==> src/rtl/v810_pkg.sv <==
// ----------------------------------------------------------------------------
// v810_pkg
// Shared types and helpers for the v810 instruction prefetch queue.
//   addr_t      32-bit byte address
//   word_t      32-bit instruction word
//   pf_state_t  memory-fetch FSM state
//   hw_merge()  builds a halfword-misaligned 32-bit fetch from two words
// ----------------------------------------------------------------------------
package v810_pkg;

    typedef logic [31:0] addr_t;
    typedef logic [31:0] word_t;

    typedef enum logic [1:0] {
        PF_IDLE,
        PF_FETCH,
        PF_DRAIN
    } pf_state_t;

    // A fetch at byte offset 2 takes the upper half of the lower word as its
    // low halfword and the lower half of the next word as its high halfword.
    function automatic word_t hw_merge(input word_t lo_word, input word_t hi_word);
        return {hi_word[15:0], lo_word[31:16]};
    endfunction

endpackage

==> src/rtl/v810_prefetch_fifo.sv <==
// ----------------------------------------------------------------------------
// v810_prefetch_fifo
// DEPTH-word circular storage for the prefetch queue. The owner tracks the
// occupancy; this block only keeps the head pointer and the word array.
//   clk, rst_n   clock, asynchronous active-low reset (head pointer only)
//   wr_en        write wr_data at slot head+wr_off
//   wr_off       write offset from head (the current occupancy)
//   wr_data      word to store
//   pop          number of words to retire from the head (modulo DEPTH)
//   rd_off       read offset k from head
//   rd0, rd1     words at head+k and head+k+1
// ----------------------------------------------------------------------------
module v810_prefetch_fifo
    import v810_pkg::*;
#(
    parameter int DEPTH = 4,
    localparam int PW = $clog2(DEPTH)
) (
    input  logic          clk,
    input  logic          rst_n,
    input  logic          wr_en,
    input  logic [PW-1:0] wr_off,
    input  word_t         wr_data,
    input  logic [PW-1:0] pop,
    input  logic [PW-1:0] rd_off,
    output word_t         rd0,
    output word_t         rd1
);

    logic [PW-1:0] head_q, head_d;
    logic [PW-1:0] wr_idx, rd_idx0, rd_idx1;
    word_t         mem_q [DEPTH];

    // DEPTH is a power of two, so all pointer arithmetic wraps naturally.
    always_comb begin
        head_d  = head_q + pop;
        wr_idx  = head_q + wr_off;
        rd_idx0 = head_q + rd_off;
        rd_idx1 = rd_idx0 + PW'(1);
    end

    assign rd0 = mem_q[rd_idx0];
    assign rd1 = mem_q[rd_idx1];

    always_ff @(posedge clk or negedge rst_n) begin
        if (!rst_n) begin
            head_q <= '0;
        end else begin
            head_q <= head_d;
        end
    end

    always_ff @(posedge clk) begin
        if (wr_en) begin
            mem_q[wr_idx] <= wr_data;
        end
    end

endmodule

==> src/rtl/v810_prefetch.sv <==
// ----------------------------------------------------------------------------
// v810_prefetch
// Instruction prefetch queue between the v810 execution unit fetch port and
// the memory EUI port. Fetches aligned words sequentially ahead of the
// execution unit, serves aligned and halfword-misaligned 32-bit fetches from
// the queue, and flushes/restarts on a request outside the queued window.
//   CLK, RESn, CE        clock, async active-low reset, clock enable
//   IA, IREQ             exec fetch address / request (held until IACK)
//   ID, IACK             fetch data / one-cycle acknowledge (registered)
//   MIA, MIREQ           memory word address / request (held until MIACK)
//   MID, MIACK           memory data / acknowledge
// Optional build macro V810_PREFETCH_STATS_EN adds saturating counters:
//   HITS                 number of IACK pulses
//   FLUSHES              number of out-of-window flushes
// ----------------------------------------------------------------------------
module v810_prefetch
    import v810_pkg::*;
#(
    parameter int DEPTH = 4,
    parameter int AW    = 32
) (
    input  logic          CLK,
    input  logic          RESn,
    input  logic          CE,
    input  logic [AW-1:0] IA,
    input  logic          IREQ,
    output word_t         ID,
    output logic          IACK,
    output logic [AW-1:0] MIA,
    output logic          MIREQ,
    input  word_t         MID,
    input  logic          MIACK
`ifdef V810_PREFETCH_STATS_EN
    ,
    output logic [31:0]   HITS,
    output logic [31:0]   FLUSHES
`endif
);

    localparam int PW = $clog2(DEPTH);
    localparam int CW = PW + 1;
    localparam int OW = AW - 2;   // addresses tracked as word addresses

    pf_state_t     state_q, state_d;
    logic [OW-1:0] ha_q, ha_d;
    logic [OW-1:0] mia_q, mia_d;
    logic [CW-1:0] cnt_q, cnt_d;
    logic          iack_q, iack_d;
    word_t         id_q, id_d;

    logic [OW-1:0] w_word, ta_word, off;
    logic [CW-1:0] retire;
    logic          mis, hit, in_win, flush, fill;
    word_t         rd0, rd1;
    logic          ia_unused;

    assign ia_unused = IA[0];

    always_comb begin
        w_word  = IA[AW-1:2];
        mis     = IA[1];
        ta_word = ha_q + OW'(cnt_q);
        // Modular offset: a W below HA wraps to a huge value and misses.
        off     = w_word - ha_q;

        // The acknowledged request is still on IA during the IACK cycle, so
        // lookup is suppressed then to avoid acknowledging it twice.
        hit    = IREQ && !iack_q && (off < OW'(cnt_q)) &&
                 (!mis || (off + OW'(1) < OW'(cnt_q)));
        // W == TA counts as arriving soon, except when the queue is full: no
        // fetch can start then, so waiting would never complete.
        in_win = (off <= OW'(cnt_q)) && (cnt_q != CW'(DEPTH));
        flush  = IREQ && !iack_q && !hit && !in_win;
        fill   = (state_q == PF_FETCH) && MIACK && !flush;
        retire = hit ? (CW'(off) + CW'(mis)) : '0;

        if (flush) begin
            ha_d  = w_word;
            cnt_d = '0;
        end else begin
            ha_d  = ha_q + OW'(retire);
            cnt_d = cnt_q + CW'(fill) - retire;
        end

        iack_d = hit;
        id_d   = id_q;
        if (hit) begin
            id_d = mis ? hw_merge(rd0, rd1) : rd0;
        end

        state_d = state_q;
        mia_d   = mia_q;
        case (state_q)
            PF_IDLE: begin
                if (!flush && (cnt_q != CW'(DEPTH))) begin
                    state_d = PF_FETCH;
                    mia_d   = ta_word;
                end
            end
            PF_FETCH: begin
                // A flush coinciding with MIACK just drops the data (fill=0).
                if (MIACK) begin
                    state_d = PF_IDLE;
                end else if (flush) begin
                    state_d = PF_DRAIN;
                end
            end
            PF_DRAIN: begin
                if (MIACK) begin
                    state_d = PF_IDLE;
                end
            end
            default: state_d = PF_IDLE;
        endcase
    end

    always_ff @(posedge CLK or negedge RESn) begin
        if (!RESn) begin
            state_q <= PF_IDLE;
            ha_q    <= '0;
            mia_q   <= '0;
            cnt_q   <= '0;
            iack_q  <= 1'b0;
            id_q    <= '0;
        end else if (CE) begin
            state_q <= state_d;
            ha_q    <= ha_d;
            mia_q   <= mia_d;
            cnt_q   <= cnt_d;
            iack_q  <= iack_d;
            id_q    <= id_d;
        end
    end

    v810_prefetch_fifo #(
        .DEPTH (DEPTH)
    ) u_fifo (
        .clk     (CLK),
        .rst_n   (RESn),
        .wr_en   (fill && CE),
        .wr_off  (cnt_q[PW-1:0]),
        .wr_data (MID),
        .pop     (CE ? retire[PW-1:0] : '0),
        .rd_off  (off[PW-1:0]),
        .rd0     (rd0),
        .rd1     (rd1)
    );

    assign MIREQ = (state_q != PF_IDLE);
    assign MIA   = {mia_q, 2'b00};
    assign IACK  = iack_q;
    assign ID    = id_q;

`ifdef V810_PREFETCH_STATS_EN
    logic [31:0] hits_q, hits_d, flushes_q, flushes_d;

    always_comb begin
        hits_d    = hits_q;
        flushes_d = flushes_q;
        if (iack_q && (hits_q != '1)) begin
            hits_d = hits_q + 32'd1;
        end
        if (flush && (flushes_q != '1)) begin
            flushes_d = flushes_q + 32'd1;
        end
    end

    always_ff @(posedge CLK or negedge RESn) begin
        if (!RESn) begin
            hits_q    <= '0;
            flushes_q <= '0;
        end else if (CE) begin
            hits_q    <= hits_d;
            flushes_q <= flushes_d;
        end
    end

    assign HITS    = hits_q;
    assign FLUSHES = flushes_q;
`endif

endmodule

==> config.mk <==
export PLATFORM = asap7
export DESIGN_NAME = v810_prefetch
export DESIGN_NICKNAME = d
export VERILOG_FILES = /design/src/rtl/v810_pkg.sv /design/src/rtl/v810_prefetch_fifo.sv /design/src/rtl/v810_prefetch.sv
export SDC_FILE = /design/constraint.sdc
export NUM_CORES = 1
export LEC_CHECK = 0
export BUFFER_PORTS_ARGS = -buffer_cell BUFx2_ASAP7_75t_R
export CORE_UTILIZATION = 35
export CORNER = TC
export DETAILED_ROUTE_END_ITERATION = 8
export PLACE_DENSITY = 0.54
export SYNTH_ARGS = -nofsm -noshare
export SYNTH_HDL_FRONTEND = slang
export SYNTH_SLANG_ARGS = --single-unit
==> constraint.sdc <==
# times in ps, capacitances in fF
create_clock -name CLK -period 910 [get_ports CLK]
set_input_delay 227.5 -clock CLK [delete_from_list [all_inputs] [get_ports CLK]]
set_output_delay 227.5 -clock CLK [all_outputs]
set_load 3 [all_outputs]
==> results.yml, run 1 <==
status:
  status: "finished, final reports clean"
power:
  leakage_uw: 0.215
  power_density_mw_per_mm2: 4700
  power_uw: 1220
  ir_drop_v: 0.00169
min_path:
  hold_class: "register to register"
  min_to: "mia_q[15]"
  holdCritStartpoint: "mia_q[15]"
  holdPathStages: 1
floorplanning:
  die_area_um2: 778
  die_h_um: 27.9
  die_x_um: 27.9
  rows: 95
  core-area_um2: 662
  start_util_pct: 35.4
  boundaryPins: 135
yosys:
  netlist_instances: 1861
  ys.warnings.count: 1
  syn_area_um2: 235
  synth_flop_cell: "DFFHQNx1"
  synthArstFlopShare_pct: 43.9
  synth_most_common_cell: "NAND2x1"
  ys_ff_latch: 228
  yosysTopAreaCell: "DFFASRHQNx1"
  synthDistinctLibCells: 43
  synth_commonest_cells: "214 x NAND2x1, 184 x INVx1, 160 x OA21x2"
  netlist.area_leader.share_pct: 16.2
  yosysSeqAreaShare_pct: 32.1
  synth.area.top_cells: "DFFASRHQNx1 16%, DFFHQNx1 16%, NAND2x1 8.0%, OA211x2 7.1%, OA21x2 7.0%"
  postSynthAreaPerCell_um2: 0.126
critical_path:
  critPathCaptureType: "register"
  critPathArrivalTime_ps: 919
  cp.required_ps: 972
  worst-r2r-cell-count: 20
  start_kind: "input pin"
  r2r_end: "ha_q[28]"
  path_class: "input pin to register"
  r2r_slack_ps: 82
  reg2reg_from: "ha_q[1]"
  crit_fanout: 13
timing:
  tightest_slew_ps: 233
  period_share_pct: 94.2
  fmax_mhz: 1170
  slew_viol_final: 0
  rsz0062_at_grt: "no"
  min_period_ps: 858
  finalHoldViolCount: 0
  skew_ps: 12.3
  setup_violations: 0
  fin_ws_ps: 52.4
  maxSlewHeadroom_pct: 27.2
drt:
  drt-initial-drc-count: 378
  route.m3.wl_um: 2990
  drt_pass1_iterations: 4
  vias: 18000
  drc_errors: 0
  vias_per_cell: 7.75
  drt-m2-wl_um: 2510
  drtAntennaViolNets: 0
  wl_m4_um: 453
  post_drt_wl_per_cell_um: 2.63
  drt_wl_total_um: 6110
final_layout:
  n_antenna_cell: 0
  drive_above_1_share_pct: 41.0
  fill_cells: 3315
  synthToLayoutAreaGrowth_pct: 11.0
  nets: 2150
  post-route-util_pct: 39.3
clocking:
  htreeDepth: 1
  cts.sinks: 228
  cts_setup_buffers: 0
  root_buffer: "BUFx8"
  numCtsBuffers: 15
  clkTransAtPathRegs_ps: 15
  insertion_delay_ps: 89
  postCtsHoldBufs: 0
  clockBufferDepth: 3
  cts_resized: 0
  cts_tree: "built"
place:
  hpwl_um: 4530
  gp_congestion: 0.584
  port_buffers: 131
  place_ws_ps: -26.1
global_route:
  grt_pass1_wl_um: 9090
  grt_pass1_vias: 16100
  track_usage_pct: 9.19
  grt_overflow: 0
  grt_max_degree: 98
job:
  max-cap-violations: 0
-- kinds of logic after synthesis --
logic type               share of synthesized area, %
AND/OR/NAND/NOR                                  23.5
flip-flops                                       32.1
adder cells (fa/ha/maj)                          1.16
AO/OA/AOI/OAI                                    27.9
XOR/XNOR                                         7.04
other                                          0.0373
buffers and inverters                            8.27
-- registers in the layout (all words and copies together), names as in the netlist --
name / cells
u_fifo.head_q: 2
ID: 32
state_q: 2
cnt_q: 3
mia_q: 30
ha_q: 30
IACK: 1
u_fifo.mem_q: 128
-- worst max-delay path: stages --
cell and delay [ps]:
BUFx2 16, NOR2x1 14, FAx1 36, AO21x1 28, BUFx3 19, AO211x2 25, OA211x2 32, AOI211x1 31
XNOR2x2 39, AND5x1 45, AND5x1 57, AND3x1 39, AO21x1 20, AND4x1 36, AND2x2 22, OA21x2 25
AND3x1 31, FAx1 31, INVx1 22, MAJx2 50, AND5x1 49, OR3x1 18
-- power by group --
| group | total (uW) | internal (uW) | switching [uW] |
|---|---|---|---|
| combinational | 550 | 285 | 265 |
| clock | 253 | 141 | 111 |
| sequential | 422 | 364 | 57.8 |
-- how the worst max path moves through the flow --
| stage | cells after the start | slack (ps) | startpoint | end |
|---|---|---|---|---|
| after CTS | 22 | 58 | IA[2] | ha_q[4] |
| after floorplan | 22 | 2 | IA[2] | cnt_q[2] |
| after detailed placement | 22 | -26 | IA[2] | ha_q[4] |
| after global routing | 22 | 36 | IA[2] | ha_q[4] |
| after global placement | 22 | -22 | IA[2] | ha_q[4] |
| final | 22 | 52 | IA[2] | ha_q[28] |
-- placed cells by master (no fill, tap or decap), drive strengths merged, types with 15 or more instances in the layout --
cell type  count
XNOR2         55
AO32          21
DFFASRHQN    100
XOR2          48
OR3           79
AND2          81
AND3          43
OR4           32
OA211        143
OR5           17
AO21         147
NAND2        214
AND5          15
OAI21         35
OA21         160
OA22          20
NOR2          31
OR2           59
INV          187
BUF          255
TIEHI        100
AND4          27
DFFHQN       128
-- layer usage --
layer	GRT usage, %	part of all wire (%)	up-vias
M7	0	0	-
M6	0	0	0
M5	1.41	2.4	4
M4	1.87	7.4	107
M3	19.1	49	875
M2	22.2	41	10200
M1	-	-	6801
-- cell type report --
class / instances / area (um2) / area share [%]
repair buffers: 232 / 19.4 / 7.47
flip-flops and latches: 228 / 75.2 / 28.9
clock inverters: 3 / 0.306 / 0.118
tie cells: 102 / 4.46 / 1.71
multi-input cells: 1313 / 140 / 53.7
inverters: 184 / 8.05 / 3.09
clock buffers: 23 / 6.05 / 2.32
well taps: 238 / 6.94 / 2.67
-- metrics by stage --
stage | hold WS, ps | area [um2] | cells | setup TNS [ps]
after floorplan | 54.8 | 239 | 1961 | 0
after detailed placement | 57.8 | 254 | 2297 | -1176
after CTS | 57.4 | 260 | 2323 | 0
after global routing | 59.7 | 260 | 2323 | 0
after global placement | 56.9 | 254 | 2297 | -576
final | 57.2 | 260 | 2323 | 0
Note: power is estimated with default switching activity, not from simulation.
==> inputs of run 2 (changes only) <==
==> constraint.sdc (replaced) <==
# times in ps, capacitances in fF
create_clock -name CLK -period 910 [get_ports CLK]
set_input_delay 91 -clock CLK [delete_from_list [all_inputs] [get_ports CLK]]
set_output_delay 91 -clock CLK [all_outputs]
set_load 3 [all_outputs]
==> results.yml, run 2 (synthesis gave the netlist of run 1 again) <==
critical_path:
  path_delay_family: "compound AO/OA/AOI/OAI gates"
  cp.required_ps: 980
  path_class: "register to register"
  critPathArrivalTime_ps: 905
  worst-path-buf-inv: 2
  crit_fanout: 64
  critPathCaptureType: "register"
  reg2reg_from: "ha_q[1]"
  start_kind: "register"
  cp_slowest_stage_delay_ps: 61
  cpMaxStageDelayCell: "DFFASRHQNx1"
  crit_path_start: "ha_q[1]"
  path_cells: "INVx1 > FAx1 > AO21x1 > AO22x1 > AO21x2 > AO21x1 > AO221x1 > XOR2x2 > OR5x1 > OR4x1 > OR5x1 > OR4x1 > OA31x2 > AO21x1 > OR4x1 > BUFx6f > NAND2x1 > OA21x2"
timing:
  min_period_ps: 834
  maxSlewHeadroom_pct: 17.1
  slew_viol_final: 0
  whs_ps: 17.3
  period_share_pct: 91.7
  setup_violations: 0
  rsz0062_at_grt: "no"
  finalHoldViolCount: 0
  tightest_slew_ps: 265
  skew_ps: 9.19
  fmax_mhz: 1200
  fin_setup_tns_ps: 0
global_route:
  grt_overflow: 0
  grt_max_degree: 82
  track_usage_pct: 9.03
  grt_pass1_vias: 15500
  grt_pass1_wl_um: 8880
clocking:
  clockBufferDepth: 3
  numCtsBuffers: 15
  postCtsHoldBufs: 0
  clkTransAtPathRegs_ps: 16
  cts_resized: 0
  cts_tree: "built"
  insertion_delay_ps: 85
  root_buffer: "BUFx8"
  htreeDepth: 1
  cts_setup_buffers: 0
  cts.sinks: 228
drt:
  drt_pass1_iterations: 4
  drc_errors: 0
  vias_per_cell: 7.90
  post_drt_wl_per_cell_um: 2.67
  drt_wl_total_um: 6020
  drtAntennaViolNets: 0
  vias: 17800
  drt-initial-drc-count: 462
place:
  gp_congestion: 0.582
  port_buffers: 131
  hpwl_um: 4300
final_layout:
  synthToLayoutAreaGrowth_pct: 7.65
  nets: 2077
  final_cell_mix: "214 x NAND2x1, 184 x INVx1, 160 x OA21x2, 145 x AO21x1, 143 x OA211x2"
  n_antenna_cell: 0
  drive_above_1_share_pct: 38.8
  largest_reg_flops: 128
  regMostFlops: "u_fifo.mem_q"
  final_common_cell: "NAND2x1"
floorplanning:
  core-area_um2: 662
  die_area_um2: 778
  die_x_um: 27.9
  start_util_pct: 35.4
  boundaryPins: 135
  rows: 95
  die_h_um: 27.9
power:
  seq_power_share_pct: 35.5
  switchingPower_uw: 432
  netSwitchingFraction_pct: 36.5
  ir_drop_v: 0.00201
  power_density_mw_per_mm2: 4680
  internal_power_uw: 751
  power_uw: 1180
  combPwrFrac_pct: 45.0
  pwr-share-clk_pct: 19.5
  leakage_uw: 0.199
min_path:
  hold_class: "input pin to asynchronous set/reset pin"
job:
  max-cap-violations: 0
status:
  status: "finished, final reports clean"
-- run 2: cell count changes in the layout (fill, tap and decap cells not counted), sizes merged --
cell	before	now
BUF	255	179
CKINVDC	0	1
INV	187	189
-- run 2: power by group through the flow --
stage / logic [uW] / registers (uW) / clock network (uW)
global route: 557 / 423 / 242
finish: 532 / 420 / 230
floorplan: 462 / 411 / 0
detailed placement: 530 / 428 / 0
global placement: 527 / 427 / 0
CTS: 533 / 420 / 233
-- run 2: path summary, 6_finish.rpt --
kind,end,slack [ps],cells past startpoint
worst max-delay path,u_fifo.mem_q[1][12],76,18
worst min-delay path,mia_q[16],17,1
worst max register to register,u_fifo.mem_q[1][12],76,18
worst min register to register,mia_q[15],56,1
max in group asynchronous,ID[20],728,2
min in group CLK,u_fifo.mem_q[2][30],32,2
-- run 2: layout make-up --
cell class	instances	area, um2
Clock inverter	6	0.875
Tap cell	238	6.94
Tie cell	102	4.46
Fill cell	3294	410
Multi-Input combinational cell	1313	140
Clock buffer	20	4.91
Timing Repair Buffer	159	12.2
Sequential cell	228	75.2
Inverter	184	8.05
-- run 2: metrics by stage --
| step | instance area, um2 | setup slack, ps | utilization [%] | instances |
|---|---|---|---|---|
| global route | 252 | 49.3 | 38.1 | 2250 |
| detailed placement | 247 | 72.6 | 37.3 | 2224 |
| finish | 252 | 75.9 | 38.1 | 2250 |
| CTS | 252 | 82.3 | 38.1 | 2250 |
| floorplan | 239 | 81.5 | - | 1961 |
| global placement | 247 | 77.4 | 37.3 | 2224 |
-- run 2: per-layer routing --
metal | wire, um | GRT usage [%]
M2 | 2420 | 21.4
M5 | 159 | 1.52
M4 | 485 | 2.01
M6 | 0 | 0
M7 | 0 | 0
M3 | 2950 | 18.8
